### config.mk
export PLATFORM = asap7
export DESIGN_NAME = fwd_hazard_ctrl
export DESIGN_NICKNAME = d
export VERILOG_FILES = /design/src/rtl/fwd_pkg.sv /design/src/rtl/fwd_src_select.sv /design/src/rtl/fwd_hazard_ctrl.sv
export SDC_FILE = /design/constraint.sdc
export NUM_CORES = 1
export LEC_CHECK = 0
export BUFFER_PORTS_ARGS = -buffer_cell BUFx2_ASAP7_75t_R
export CAP_MARGIN = 15
export CORE_MARGIN = 0.75
export CORE_UTILIZATION = 49
export CORNER = TC
export CTS_CLUSTER_DIAMETER = 10
export DETAILED_ROUTE_END_ITERATION = 12
export PLACE_DENSITY = 0.76
export SLEW_MARGIN = 20
export SYNTH_ARGS = -nofsm -noshare
export SYNTH_HDL_FRONTEND = slang
export SYNTH_SLANG_ARGS = --single-unit
### constraint.sdc
# times in ps, capacitances in fF
create_clock -name clk -period 420 [get_ports clk]
set_clock_uncertainty 20 [all_clocks]
set_input_delay 63 -clock clk [delete_from_list [all_inputs] [get_ports clk]]
set_output_delay 63 -clock clk [all_outputs]
set_load 2 [all_outputs]
### src/rtl/fwd_pkg.sv
// Shared types, constants and the packed-field helper for the forwarding/hazard controller.
package fwd_pkg;

    typedef enum logic [0:0] {
        RUN        = 1'b0,
        LOAD_STALL = 1'b1
    } fwd_state_e;

    localparam int unsigned SEL_REGFILE = 0;
    localparam int unsigned FIELD_MAX_W = 16;
    localparam int unsigned VEC_MAX_W   = 256;

    // Returns field idx (width w) of a zero-extended packed vector; caller truncates to w bits.
    function automatic logic [FIELD_MAX_W-1:0] get_field(
        input logic [VEC_MAX_W-1:0] vec,
        input int unsigned          idx,
        input int unsigned          w
    );
        logic [VEC_MAX_W-1:0]   shifted;
        logic [FIELD_MAX_W-1:0] mask;
        shifted = vec >> (idx * w);
        mask    = FIELD_MAX_W'((32'd1 << w) - 32'd1);
        return shifted[FIELD_MAX_W-1:0] & mask;
    endfunction

endpackage

### src/rtl/fwd_src_select.sv
// Forwarding select for one EXE source operand: priority encoder over the later stages.
module fwd_src_select
    import fwd_pkg::*;
#(
    parameter int unsigned REG_AW     = 4,
    parameter int unsigned NUM_FWD    = 2,
    parameter int unsigned SEL_W      = 2,
    parameter int unsigned NO_FWD_REG = 15
) (
    input  logic [REG_AW-1:0]         i_src,
    input  logic [NUM_FWD*REG_AW-1:0] i_fwd_dest,
    input  logic [NUM_FWD-1:0]        i_fwd_wb_enb,
    output logic [SEL_W-1:0]          o_sel
);

    logic w_src_ok;

    assign w_src_ok = (32'(i_src) != NO_FWD_REG);

    // Scan from the farthest stage down so the nearest matching stage overrides.
    always_comb begin
        o_sel = SEL_W'(SEL_REGFILE);
        for (int k = NUM_FWD - 1; k >= 0; k--) begin
            if (w_src_ok && i_fwd_wb_enb[k] &&
                i_src == REG_AW'(get_field(VEC_MAX_W'(i_fwd_dest), k, REG_AW))) begin
                o_sel = SEL_W'(k + 1);
            end
        end
    end

endmodule

### src/rtl/fwd_hazard_ctrl.sv
// Forwarding select, RAW/load-use hazard stall, SRAM freeze and saturating perf counters.
module fwd_hazard_ctrl
    import fwd_pkg::*;
#(
    parameter int unsigned REG_AW       = 4,
    parameter int unsigned NUM_SRC      = 2,
    parameter int unsigned NUM_FWD      = 2,
    parameter int unsigned SEL_W        = $clog2(NUM_FWD + 1),
    parameter int unsigned NO_FWD_REG   = 15,
    parameter int unsigned LOAD_BUBBLES = 1,
    parameter int unsigned CNT_W        = 16
) (
    input  logic                       clk,
    input  logic                       rst_n,
    input  logic                       forward_enb,
    input  logic [NUM_SRC*REG_AW-1:0]  src_id,
    input  logic [NUM_SRC-1:0]         src_vld_id,
    input  logic [NUM_SRC*REG_AW-1:0]  src_exe,
    input  logic [REG_AW-1:0]          dest_exe,
    input  logic                       wb_enb_exe,
    input  logic                       mem_r_exe,
    input  logic [NUM_FWD*REG_AW-1:0]  fwd_dest,
    input  logic [NUM_FWD-1:0]         fwd_wb_enb,
    input  logic                       mem_req_mem,
    input  logic                       sram_ready,
    input  logic                       cnt_clr,
    output logic [NUM_SRC*SEL_W-1:0]   sel_src,
    output logic                       hazard_stall,
    output logic                       pipe_freeze,
    output logic [CNT_W-1:0]           stall_cnt,
    output logic [CNT_W-1:0]           freeze_cnt
);

    fwd_state_e               r_state;
    fwd_state_e               w_state_nxt;
    logic [3:0]               r_bub_cnt;
    logic [3:0]               w_bub_nxt;
    logic [CNT_W-1:0]         r_stall_cnt;
    logic [CNT_W-1:0]         r_freeze_cnt;
    logic [NUM_SRC*SEL_W-1:0] w_sel;
    logic [REG_AW-1:0]        w_src_id;
    logic                     w_freeze;
    logic                     w_detect;
    logic                     w_stall;

    function automatic logic match(
        input logic [REG_AW-1:0] s,
        input logic [REG_AW-1:0] d,
        input logic              en
    );
        return en && (s == d) && (32'(s) != NO_FWD_REG);
    endfunction

    genvar gi;
    generate
        for (gi = 0; gi < NUM_SRC; gi++) begin : g_src
            logic [REG_AW-1:0] w_src_exe;

            assign w_src_exe = REG_AW'(get_field(VEC_MAX_W'(src_exe), gi, REG_AW));

            fwd_src_select #(
                .REG_AW     (REG_AW),
                .NUM_FWD    (NUM_FWD),
                .SEL_W      (SEL_W),
                .NO_FWD_REG (NO_FWD_REG)
            ) u_src_select (
                .i_src        (w_src_exe),
                .i_fwd_dest   (fwd_dest),
                .i_fwd_wb_enb (fwd_wb_enb),
                .o_sel        (w_sel[gi*SEL_W +: SEL_W])
            );
        end
    endgenerate

    assign w_freeze = mem_req_mem && !sram_ready;

    // Without forwarding the last stage is safe: it writes the register file before the read.
    always_comb begin
        w_detect = 1'b0;
        w_src_id = '0;
        for (int i = 0; i < NUM_SRC; i++) begin
            w_src_id = REG_AW'(get_field(VEC_MAX_W'(src_id), i, REG_AW));
            if (src_vld_id[i]) begin
                if (forward_enb) begin
                    if (match(w_src_id, dest_exe, wb_enb_exe && mem_r_exe)) begin
                        w_detect = 1'b1;
                    end
                end else begin
                    if (match(w_src_id, dest_exe, wb_enb_exe)) begin
                        w_detect = 1'b1;
                    end
                    for (int k = 0; k < NUM_FWD - 1; k++) begin
                        if (match(w_src_id, REG_AW'(get_field(VEC_MAX_W'(fwd_dest), k, REG_AW)),
                                  fwd_wb_enb[k])) begin
                            w_detect = 1'b1;
                        end
                    end
                end
            end
        end
    end

    always_comb begin
        w_state_nxt = r_state;
        w_bub_nxt   = r_bub_cnt;
        if (!w_freeze) begin
            case (r_state)
                RUN: begin
                    if (w_detect && forward_enb && (LOAD_BUBBLES > 1)) begin
                        w_state_nxt = LOAD_STALL;
                        w_bub_nxt   = 4'(LOAD_BUBBLES - 1);
                    end
                end
                LOAD_STALL: begin
                    w_bub_nxt = r_bub_cnt - 4'd1;
                    if (r_bub_cnt == 4'd1) begin
                        w_state_nxt = RUN;
                    end
                end
                default: w_state_nxt = RUN;
            endcase
        end
    end

    assign w_stall = (r_state == LOAD_STALL) || w_detect;

    always_ff @(posedge clk) begin
        if (!rst_n) begin
            r_state      <= RUN;
            r_bub_cnt    <= '0;
            r_stall_cnt  <= '0;
            r_freeze_cnt <= '0;
        end else begin
            r_state   <= w_state_nxt;
            r_bub_cnt <= w_bub_nxt;
            if (cnt_clr) begin
                r_stall_cnt  <= '0;
                r_freeze_cnt <= '0;
            end else begin
                if (w_stall && !w_freeze && (r_stall_cnt != '1)) begin
                    r_stall_cnt <= r_stall_cnt + CNT_W'(1);
                end
                if (w_freeze && (r_freeze_cnt != '1)) begin
                    r_freeze_cnt <= r_freeze_cnt + CNT_W'(1);
                end
            end
        end
    end

    assign sel_src      = (rst_n && forward_enb) ? w_sel : '0;
    assign hazard_stall = rst_n && w_stall;
    assign pipe_freeze  = rst_n && w_freeze;
    assign stall_cnt    = r_stall_cnt;
    assign freeze_cnt   = r_freeze_cnt;

endmodule

== Yosys cells after proc, flatten, opt, wreduce, memory -nomap -nowiden ==
Index checks and enable logic that the tools add are counted.

* Add/sub/neg operators: 3
* $mul: 0
* Div/mod/pow operators: 0
* $lt $le $gt $ge: 0
* Equal/unequal tests: 15
* Shift-type cells: 0
* Mux-type cells: 17
* Bitwise gates (word level): 2
* Reduce and logical (&&, ||, !) cells: 33

{| class="wikitable"
|+ Operator list
! cell !! count
|-
| $add 16x1->16 const B || 2
|-
| $eq 4x4->1 || 8
|-
| $ne 16x16->1 const B || 2
|-
| $logic_and 1x1->1 || 28
|-
| $ne 4x4->1 const B || 4
|-
| $mux 1 || 12
|-
| $mux 2 || 4
|-
| $eq 4x1->1 const B || 1
|-
| $mux 4 || 1
|-
| $sub 4x1->4 const B || 1
|-
| $logic_not 1->1 || 2
|-
| $not 1->1 || 2
|-
| $reduce_and 2->1 || 1
|-
| $reduce_or 2->1 || 1
|-
| $logic_or 1x1->1 || 1
|}

* Register bits: 37
* Latch bits: 0
* Memory bits (writable): 0
* Memory bits (read-only): 0
* Input bits: 40
* Output and inout port bits: 38
* Memories: 0

== Longest topological paths before layout ==
Gate-level depths: netlist of run 1.

* Depth after elaboration: 14
* Mapped depth: 9
* Gate-level depth less buffers: 7

== Cells and area by module ==
From an unflattened synthesis of run 1, not the netlist that was laid out.

* Cell total of the unflattened synthesis: 288
* Area total of the unflattened synthesis: 35.211 µm²

{| class="wikitable"
|+ By module, submodules not included
! module !! instances !! cells an instance !! area each (µm²) !! seq. area each (µm²)
|-
| fwd_hazard_ctrl || 1 || 248 || 30.866 || 10.789
|-
| fwd_src_select || 2 || 20 || 2.172 || 0.000
|}

== Worst setup path before layout of run 1 ==
No wires, ideal clock.

* Path kind: input port to output port
* Start: input port src_id[0]
* End: output port hazard_stall
* Arrival time: 291.1 ps
* Slack: 45.9 ps
* Stages on the path: 8
* Buffers on the path: 2
* Cell sequence: XNOR2x2 -> OA211x2 -> AND4x1 -> AO221x1 -> AO21x1 -> BUFx2 -> BUFx2 -> AND2x2

* Cells in the longest elaborated chain, start to end: 13

{| class="wikitable"
|+ RTL lines
! what !! RTL line !! RTL
|-
| from (decl) || fwd_hazard_ctrl.sv:16 || <nowiki>input logic [NUM_SRC*REG_AW-1:0] src_id,</nowiki>
|-
| $eq 4x4->1 || fwd_hazard_ctrl.sv:51 || <nowiki>return en && (s == d) && (32'(s) != NO_FWD_REG);</nowiki>
|-
| $logic_and 1x1->1 (2 in series) || fwd_hazard_ctrl.sv:51 ||
|-
| $mux 1 || fwd_hazard_ctrl.sv:89 || <nowiki>if (match(w_src_id, dest_exe, wb_enb_exe)) begin</nowiki>
|-
| $mux 1 || fwd_hazard_ctrl.sv:93 || <nowiki>if (match(w_src_id, REG_AW'(get_field(VEC_MAX_W'(fwd_dest), k, REG_AW)),</nowiki>
|-
| $mux 1 * || fwd_hazard_ctrl.sv:84 || <nowiki>if (forward_enb) begin</nowiki>
|-
| $mux 1 * || fwd_hazard_ctrl.sv:83 || <nowiki>if (src_vld_id[i]) begin</nowiki>
|-
| $mux 1 || fwd_hazard_ctrl.sv:89 ||
|-
| $mux 1 || fwd_hazard_ctrl.sv:93 ||
|-
| $mux 1 || fwd_hazard_ctrl.sv:84 ||
|-
| $mux 1 * || fwd_hazard_ctrl.sv:83 ||
|-
| $logic_or 1x1->1 * || fwd_hazard_ctrl.sv:125 || <nowiki>assign w_stall = (r_state == LOAD_STALL) || w_detect;</nowiki>
|-
| $logic_and 1x1->1 * || fwd_hazard_ctrl.sv:151 || <nowiki>assign hazard_stall = rst_n && w_stall;</nowiki>
|-
| to (decl) || fwd_hazard_ctrl.sv:28 || <nowiki>output logic hazard_stall,</nowiki>
|}

Mark *: on every way between the ends. The rest lies on a longest branch, timed or not.

== Worst setup path after layout of run 1 ==
* Start: register r_stall_cnt[4] (netlist: stall_cnt[4])
* End: register r_stall_cnt[7] (netlist: stall_cnt[7])

* Cells in the longest elaborated chain, start to end: 2

{| class="wikitable"
|+ RTL lines
! what !! RTL line !! RTL
|-
| from (decl) || fwd_hazard_ctrl.sv:38 || <nowiki>logic [CNT_W-1:0] r_stall_cnt;</nowiki>
|-
| from (signal assigned) || fwd_hazard_ctrl.sv:141 || <nowiki>r_stall_cnt <= r_stall_cnt + CNT_W'(1);</nowiki>
|-
| branches (longest 2 deep; another with $add 16x1->16) || n/a ||
|}

Several ways; the timed one is not identified.
A chain may end at the register's enable or synchronous reset.

==> results of run 1 <==
registers in the layout, indices dropped and copies added (netlist names):
register    cells
freeze_cnt     16
r_bub_cnt       4
r_state         1
stall_cnt      16
cell usage after synthesis, drive strengths merged:
master / count / share of area, %
OA21: 4 / 1.2
INV: 49 / 6.2
AND5: 5 / 1.7
OR2: 5 / 1.3
AOI22: 1 / 0.42
AOI21: 5 / 1.7
OR5: 3 / 1.0
BUF: 9 / 2.1
OA222: 1 / 0.50
NAND2: 22 / 5.5
OR3: 13 / 3.3
AND3: 35 / 8.9
XOR2: 8 / 3.7
AO221: 1 / 0.42
AO21: 17 / 4.3
AND4: 16 / 4.7
XNOR2: 25 / 12
DFFHQN: 37 / 31
NAND3: 2 / 0.92
NOR2: 10 / 2.5
OA211: 5 / 1.7
OAI21: 3 / 1.0
OR4: 6 / 1.8
AND2: 10 / 2.7
layer usage:
layer  global-route usage, %  vias to the layer above
M5                      2.46                        0
M6                         0                        0
M4                      3.60                       29
M7                         0                        -
M1                         -                     1134
M2                      19.2                     1378
M3                      15.3                      160
kinds of logic (layout without fill, tap and decap cells):
logic type      Yosys count  count (layout)  share of synthesized area (%)
simple gates            127             127                           34.3
flops                    37              37                           31.0
compound gates           37              37                           11.2
buf+inv                  58             134                           8.26
xor+xnor                 33              33                           15.2
per-stage QoR:
step           power [mW]  cell area, sq um  std cells
6_report            0.191              42.1        428
5_1_grt             0.196              42.1        428
4_1_cts             0.191              42.1        428
3_5_place_dp        0.144              41.5        421
3_3_place_gp        0.143              41.5        421
2_1_floorplan       0.132              34.8        292
worst max-delay path by stage:
| stage | endpoint | slack [ps] | cells after the start |
|---|---|---|---|
| floorplan | hazard_stall | 46 | 8 |
| global placement | stall_cnt[8] | 49 | 7 |
| detailed placement | stall_cnt[8] | 46 | 7 |
| CTS | stall_cnt[7] | 43 | 7 |
| global route | stall_cnt[7] | 32 | 7 |
| finish | stall_cnt[7] | 40 | 7 |
worst register-to-register path, stage by stage (launching register included):
cell,delay (ps)
DFFHQNx1,58
OR5x1,53
OR4x1,50
OR3x1,35
OR3x1,59
AND5x1,46
AO21x1,21
OA211x2,34
layout by cell type (no fill, tap or decap), drive strengths merged, types with 2 or more instances in the layout:
cell,synthesis,final
OR2,5,5
DFFHQN,37,37
XNOR2,25,25
BUF,9,85
AND2,10,10
NOR2,10,10
INV,49,49
OA211,5,5
AO21,17,17
AND5,5,5
OA21,4,4
AND4,16,16
OR5,3,3
XOR2,8,8
OAI21,3,3
NAND3,2,2
NAND2,22,22
OR4,6,6
AND3,35,35
OR3,13,13
AOI21,5,5
layout make-up:
| type | instances | area (sq um) | area share (%) |
|---|---|---|---|
| clock buffers | 7 | 0.554 | 1.32 |
| inverters | 49 | 2.14 | 5.09 |
| multi-input cells | 197 | 21.1 | 50.1 |
| flip-flops and latches | 37 | 10.8 | 25.6 |
| well taps | 60 | 1.75 | 4.16 |
| repair buffers | 78 | 5.76 | 13.7 |
power by group through the flow:
stage / Clock [mW] / Sequential [mW] / Combinational [mW]
6_report: 0.0519 / 0.104 / 0.0352
5_1_grt: 0.0550 / 0.104 / 0.0370
4_1_cts: 0.0522 / 0.104 / 0.0353
3_5_place_dp: 0 / 0.108 / 0.0353
3_3_place_gp: 0 / 0.108 / 0.0350
2_1_floorplan: 0 / 0.108 / 0.0237
==> results.md, run 1 <==
- Max stage delay on crit path: 59 ps
- Inserted Clock Buffers: 5
- Row count: 30
- Iteration-0 DRC Markers: 42
- Input/output buffers: 77
- CP Cell Sequence: OR5x1, OR4x1, OR3x1, OR3x1, AND5x1, AO21x1, OA211x2
- Startpoint types: flop
- CP endpoint kind: flop
- Pre-CTS WS: 46.3 ps
- Min-Delay Path Depth: 2
- Vias: 2,701
- Starting Density: 51.3%
- Leakage: 38.2 nW
- Synth warn: 1
- Pwr dens: 4530 nW/um^2
- First-pass GRT wire length: 1090 um
- M4 wire length: 75 um
- Slew Viols, Final: 0
- Layout Utilization: 62.1%
- Ant. Diodes: 0
- F_max: 2630 MHz
- Crit path top cell by count: OR3x1
- R2R Path End: stall_cnt[7]
- Max Used Layer: M5
- CTS tree: built
- Kind of cell adding the most delay to the critical path: simple AND/OR/NAND/NOR gates
- Worst r2r src: stall_cnt[4]
- DRT M2 WL: 266 um
- Total Routing Usage GR: 8.28%
- Critical path type: flop to flop
- Clk sinks: 37
- Io pins: 78
- Post-DP HPWL: 520 um
- Hold Crit Class: input port to flop
- M3 routed WL: 288 um
- RSZ-0062 raised after global routing: false
- Fillers: 417
- Layout area overhead: 21.1%
- DRC Markers: 0
- Layout cell share with drive strength beyond 1: 39.9%
- R2r worst-path depth: 7
- Clock Path Buffers: 2
- Sequential-to-total area share from yosys stat: 31.0%
- Setup TNS: 0 ps
- Die Footprint: 98.4 sq um
- Vias per cell: 6.31
- Post-DRT Antenna Nets: 0
- Worst-Skew Late Latency: 53 ps
- Period utilization: 90.5%
- WL per Instance: 1.52 um
- Max H-tree Level: 2
- Post-Syn Nets: 332
- Critical path buffer and inverter count: 0
- Slowest stage cell, crit path: OR3x1
- Peak supply drop: 1.19 mV
- Syn Std Cell Area: 34.8 sq um
- Final setup viols: 0
- CTS Hold Bufs: 0
- Combinational power share: 18.5%
- Post-CTS Setup Inserts: 0
- Worst Hold Path EP: r_state
- Status: complete, no violations
- Core Area: 67.8 sq um
- Tmin final: 380 ps
- Relative slew slack: 59.3%
- Switching Fraction: 25.5%
- CP startpoint: stall_cnt[4]
- Max_cap viols: 0
- Overflow after GRT: 0
- Clk pwr share: 27.2%
- Switch Pwr: 0.0487 mW
- Post-CTS Resized: 0
- Cell count after synthesis: 292
- Worst path required time: 450 ps
- Largest net degree at the start of global routing: 30
- CTS root buf: BUFx2
- PnR worst setup slack: 40.0 ps
- Drt first pass iters: 3
- Worst hold start: rst_n
- Worst slew pin tran: 130 ps
- Final Hold Vio Count: 0
- Yosys reg bits: 37
- Distinct cells, synth: 28
- FF-to-FF setup slack: 40 ps
- Synthesized area per cell: 0.119 sq um
- Die Width: 9.92 um
- Reg clk slew, reported paths: 33 ps
- Int Power: 0.142 mW
- Worst-path maximum fanout: 12
- Hold_ws: 21.0 ps
- Nets: 408
- Sequential fraction of design power: 54.4%
- Number of global-route vias before repair: 2,628
- Detailed Route WL: 649 um
- Die Y: 9.92 um
- Arrival time at the worst endpoint: 410 ps
- Gpl congestion: 0.563
(Power assumes the default switching activity.)
==> run 2: changes to the inputs <==
--- a/config.mk
+++ b/config.mk
@@ -8,11 +8,11 @@
 export BUFFER_PORTS_ARGS = -buffer_cell BUFx2_ASAP7_75t_R
 export CAP_MARGIN = 15
 export CORE_MARGIN = 0.75
-export CORE_UTILIZATION = 49
+export CORE_UTILIZATION = 44
 export CORNER = TC
 export CTS_CLUSTER_DIAMETER = 10
 export DETAILED_ROUTE_END_ITERATION = 12
-export PLACE_DENSITY = 0.76
+export PLACE_DENSITY = 0.7
 export SLEW_MARGIN = 20
 export SYNTH_ARGS = -nofsm -noshare
 export SYNTH_HDL_FRONTEND = slang
==> results.md, run 2 (synthesis gave the netlist of run 1 again) <==
- Clk sinks: 37 (unchanged)
- DRT M2 WL: 269 um (was 266 um)
- Die Width: 10.4 um (was 9.92 um)
- Max_cap viols: 0 (unchanged)
- Inserted Clock Buffers: 5 (unchanged)
- CTS root buf: BUFx2 (unchanged)
- CP endpoint kind: flop (unchanged)
- Worst-path maximum fanout: 12 (unchanged)
- Vias per cell: 6.25 (was 6.31)
- Final setup viols: 0 (unchanged)
- Leakage: 38.4 nW (was 38.2 nW)
- Drt first pass iters: 3 (unchanged)
- F_max: 2650 MHz (was 2630 MHz)
- DRC Markers: 0 (unchanged)
- First-pass GRT wire length: 1100 um (was 1090 um)
- Total Routing Usage GR: 7.50% (was 8.28%)
- Most frequent cells in the layout: BUFx2, INVx1, DFFHQNx1, AND3x1, XNOR2x2 (unchanged)
- M2 GRT Util: 16.6% (was 19.2%)
- Setup TNS: 0 ps (unchanged)
- WL per Instance: 1.51 um (was 1.52 um)
- Core Area: 76.5 sq um (was 67.8 sq um)
- Gr busiest metal: M2 (unchanged)
- Status: complete, no violations (unchanged)
- Layout Utilization: 55.3% (was 62.1%)
- Largest net degree at the start of global routing: 29 (was 30)
- CTS tree: built (unchanged)
- Ant. Diodes: 0 (unchanged)
- Relative slew slack: 59.7% (was 59.3%)
- Post-DP HPWL: 535 um (was 520 um)
- Peak supply drop: 1.20 mV (was 1.19 mV)
- Slowest stage cell, crit path: DFFHQNx1 (was OR3x1)
- Startpoint types: flop (unchanged)
- Reg clk slew, reported paths: 32 ps (was 33 ps)
- Gpl congestion: 0.542 (was 0.563)
- Starting Density: 45.4% (was 51.3%)
- RSZ-0062 raised after global routing: false (unchanged)
- Worst slew pin tran: 129 ps (was 130 ps)
- CP Cell Sequence: OR5x1, OR4x1, OR3x1, OR3x1, AND5x1, AO21x1, OA211x2 (unchanged)
- Hold Crit Class: input port to flop (unchanged)
- FF-to-FF setup slack: 43 ps (was 40 ps)
- Iteration-0 DRC Markers: 43 (was 42)
- Tmin final: 377 ps (was 380 ps)
- Worst path required time: 450 ps (about the same)
- GR Util M3: 14.0% (was 15.3%)
- Row count: 32 (was 30)
- Final Power: 0.193 mW (was 0.191 mW)
- Number of global-route vias before repair: 2,618 (was 2,628)
- Critical path type: flop to flop (unchanged)
- Post-CTS Resized: 0 (unchanged)
- M3 routed WL: 291 um (was 288 um)
- Critical path buffer and inverter count: 0 (unchanged)
- Clock Path Buffers: 2 (unchanged)
- Nets: 409 (was 408)
- Layout area overhead: 21.7% (was 21.1%)
- Vias: 2,700 (was 2,701)
- Overflow after GRT: 0 (unchanged)
- Die Footprint: 108 sq um (was 98.4 sq um)
- Die Y: 10.4 um (was 9.92 um)
- Post-DRT Antenna Nets: 0 (unchanged)
- Crit path top cell by count: OR3x1 (unchanged)
- M4 wire length: 69 um (was 75 um)
- Pwr dens: 4570 nW/um^2 (was 4530 nW/um^2)
- Kind of cell adding the most delay to the critical path: simple AND/OR/NAND/NOR gates (unchanged)
- Detailed Route WL: 653 um (was 649 um)
- Max stage delay on crit path: 64 ps (was 59 ps)
- Io pins: 78 (unchanged)
- Commonest non-fill, non-tap cell in the layout: BUFx2 (unchanged)
- Period utilization: 89.7% (was 90.5%)
- GRT M4 Usage: 3.54% (was 3.60%)
- Max H-tree Level: 2 (unchanged)
- CTS Hold Bufs: 0 (unchanged)
- Post-CTS Setup Inserts: 0 (unchanged)
- Final Hold Vio Count: 0 (unchanged)
- Slew Viols, Final: 0 (unchanged)
- Worst-Skew Late Latency: 51 ps (was 53 ps)
- Layout cell share with drive strength beyond 1: 39.9% (unchanged)
- Arrival time at the worst endpoint: 407 ps (was 410 ps)
- Input/output buffers: 77 (unchanged)
[run 2: path summary, 6_finish.rpt]
kind / start / end / depth (start not counted)
worst max-delay path: stall_cnt[1] / stall_cnt[7] / 7
worst max register to register: stall_cnt[1] / stall_cnt[7] / 7
worst min register to register: stall_cnt[9] / stall_cnt[9] / 1
worst min-delay path: rst_n / r_state / 2
[run 2: stage by stage]
step,cells,hold WS [ps],instance area (sq um),setup WS [ps]
3_5_place_dp,426,37.5,41.7,46.9
6_report,432,24.4,42.3,43.1
4_1_cts,432,23.0,42.3,43.7
2_1_floorplan,292,34.1,34.8,45.9
5_1_grt,432,23.0,42.3,31.9
3_3_place_gp,426,37.4,41.7,49.6
[run 2: area by class of cell]
class                      count  area (sq um)
clock buffer                   6         0.569
sequential                    37          10.8
multi-input combinational    197          21.1
timing repair buffer          79          5.85
fill                         426          34.2
tap                           64          1.87
inverter                      49          2.14
[run 2: routing by layer]
layer | part of all wire, % | up-vias
M7 | 0 | -
M6 | 0 | 0
M5 | 3.5 | 0
M4 | 11 | 34
M3 | 45 | 156
M2 | 41 | 1375
M1 | - | 1135
[run 2: report_power, final]
part           switching, mW  total [mW]  leakage [nW]  internal, mW
sequential          0.000183       0.104          8.09         0.104
combinational         0.0154      0.0354          29.7        0.0199
clock                 0.0319      0.0541         0.648        0.0222
total                 0.0475       0.193          38.4         0.146
==> run 3: changes to the inputs <==
==> constraint.sdc (replaced) <==
# times in ps, capacitances in fF
create_clock -name clk -period 420 [get_ports clk]
set_clock_uncertainty 20 [all_clocks]
set_input_delay 84 -clock clk [delete_from_list [all_inputs] [get_ports clk]]
set_output_delay 84 -clock clk [all_outputs]
set_load 2 [all_outputs]
==> results.md, run 3 (synthesis gave the netlist of run 1 again) <==
- Layout cell share with drive strength beyond 1: 40.3% (was 39.9%)
- Critical path type: input port to output pin (was flop to flop)
- Largest net degree at the start of global routing: 29 (unchanged)
- GR Util M3: 14.1% (was 14.0%)
- CP endpoint kind: output pin (was flop)
- Gr busiest metal: M2 (unchanged)
- PnR worst setup slack: 24.5 ps (was 43.1 ps)
- Die Footprint: 108 sq um (unchanged)
- Worst-path maximum fanout: 3 (was 12)
- Post-DRT Antenna Nets: 0 (unchanged)
- First-pass GRT wire length: 1080 um (was 1100 um)
- Input/output buffers: 77 (unchanged)
- WL per Instance: 1.49 um (was 1.51 um)
- Drt first pass iters: 4 (was 3)
- DRC Markers: 0 (unchanged)
- F_max: 2530 MHz (was 2650 MHz)
- Number of global-route vias before repair: 2,620 (was 2,618)
- Die Width: 10.4 um (unchanged)
- Core Area: 76.5 sq um (unchanged)
- Sequential fraction of design power: 47.9% (was 53.7%)
- Arrival time at the worst endpoint: 292 ps (was 407 ps)
- Fillers: 466 (was 426)
- Final setup viols: 0 (unchanged)
- Worst slew pin tran: 134 ps (was 129 ps)
- CTS root buf: BUFx2 (unchanged)
- Tmin final: 395 ps (was 377 ps)
- Post-DP HPWL: 526 um (was 535 um)
- Post-CTS Setup Inserts: 0 (unchanged)
- Starting Density: 45.4% (unchanged)
- Pwr dens: 5060 nW/um^2 (was 4570 nW/um^2)
- Clock Path Buffers: 2 (unchanged)
- Slew Viols, Final: 0 (unchanged)
- Leakage: 39.0 nW (was 38.4 nW)
- Worst path required time: 316 ps (was 450 ps)
- Relative slew slack: 58.2% (was 59.7%)
- Combinational power share: 16.4% (was 18.3%)
- Vias: 2,717 (was 2,700)
- Max H-tree Level: 2 (unchanged)
- Overflow after GRT: 0 (unchanged)
- Clk pwr share: 35.7% (was 28.0%)
- Vias per cell: 6.26 (was 6.25)
- Int Power: 0.162 mW (was 0.146 mW)
- Switching Fraction: 25.3% (was 24.6%)
- Reg clk slew, reported paths: 37 ps (was 32 ps)
- Status: complete, no violations (unchanged)
- Die Y: 10.4 um (unchanged)
- Nets: 409 (unchanged)
- Hold Crit Class: flop to flop (was input port to flop)
- Inserted Clock Buffers: 5 (unchanged)
- Total Routing Usage GR: 7.38% (was 7.50%)
- RSZ-0062 raised after global routing: false (unchanged)
- Setup TNS: 0 ps (unchanged)
- Switch Pwr: 0.0546 mW (was 0.0475 mW)
- Period utilization: 94.2% (was 89.7%)
- Post-CTS Resized: 0 (unchanged)
- Row count: 32 (unchanged)
- Max_cap viols: 0 (unchanged)
- Final Hold Vio Count: 0 (unchanged)
- CTS tree: built (unchanged)
- Gpl congestion: 0.532 (was 0.542)
- M2 GRT Util: 15.7% (was 16.6%)
- Ant. Diodes: 0 (unchanged)
- Io pins: 78 (unchanged)
- CTS Hold Bufs: 0 (unchanged)
- Iteration-0 DRC Markers: 64 (was 43)
- Worst-Skew Late Latency: 55 ps (was 51 ps)
- Clk sinks: 37 (unchanged)
- Commonest non-fill, non-tap cell in the layout: BUFx2 (unchanged)
- Most frequent cells in the layout: BUFx2, INVx1, DFFHQNx1, AND3x1, XNOR2x2 (unchanged)
- Pre-CTS WS: 23.7 ps (was 46.9 ps)
- Startpoint types: input port (was flop)
- Peak supply drop: 1.98 mV (was 1.20 mV)
- Detailed Route WL: 648 um (was 653 um)
- GRT M4 Usage: 3.61% (was 3.54%)
- Layout area overhead: 22.9% (was 21.7%)
[run 3: cell types whose count changed in the layout (fill, tap and decap cells not counted), sizes merged]
cell | previous run | this run
INV | 49 | 51
[run 3: per-layer routing]
| layer | wire length, um | up-vias |
|---|---|---|
| M2 | 265 | 1399 |
| M1 | - | 1137 |
| M5 | 21 | 0 |
| M4 | 66 | 32 |
| M6 | 0 | 0 |
| M3 | 294 | 149 |
| M7 | 0 | - |
[run 3: worst paths after layout]
kind                start           end  slack [ps]  cells after the start
max reg2reg  stall_cnt[1]  stall_cnt[7]          34                      7
max             src_id[0]  hazard_stall          25                      8
min reg2reg  stall_cnt[9]  stall_cnt[9]          35                      1
min          stall_cnt[9]  stall_cnt[9]          35                      1
[run 3: worst max-delay path: stages]
cell and delay, ps:
BUFx2 18, XNOR2x2 35, OA211x2 36, AND4x1 18, AO221x1 30, AO21x1 27, AND2x2 22, BUFx2 21
[run 3: through the flow]
| step | std cells | area (sq um) | utilization (%) | hold WS (ps) | power [mW] |
|---|---|---|---|---|---|
| after floorplan | 292 | 34.8 | - | 34.1 | 0.132 |
| after global placement | 426 | 41.7 | 54.6 | 36.7 | 0.144 |
| after detailed placement | 426 | 41.7 | 54.6 | 37.3 | 0.144 |
| after CTS | 434 | 42.7 | 55.8 | 35.4 | 0.217 |
| after global routing | 434 | 42.7 | 55.8 | 36.1 | 0.222 |
| final | 434 | 42.7 | 55.8 | 35.1 | 0.216 |
[run 3: power groups by stage]
stage	Clock (mW)	Combinational, mW	Sequential, mW
after floorplan	0	0.0237	0.108
after global placement	0	0.0354	0.108
after detailed placement	0	0.0356	0.108
after CTS	0.0781	0.0356	0.104
after global routing	0.0810	0.0372	0.104
final	0.0772	0.0354	0.104
[run 3: area by class of cell]
cell class,count,area [sq um],share of cell area (%)
Inverter,49,2.14,5.02
Timing Repair Buffer,79,5.85,13.7
Tap cell,64,1.87,4.37
Clock inverter,2,0.175,0.410
Multi-Input combinational cell,197,21.1,49.4
Clock buffer,6,0.802,1.88
Sequential cell,37,10.8,25.3
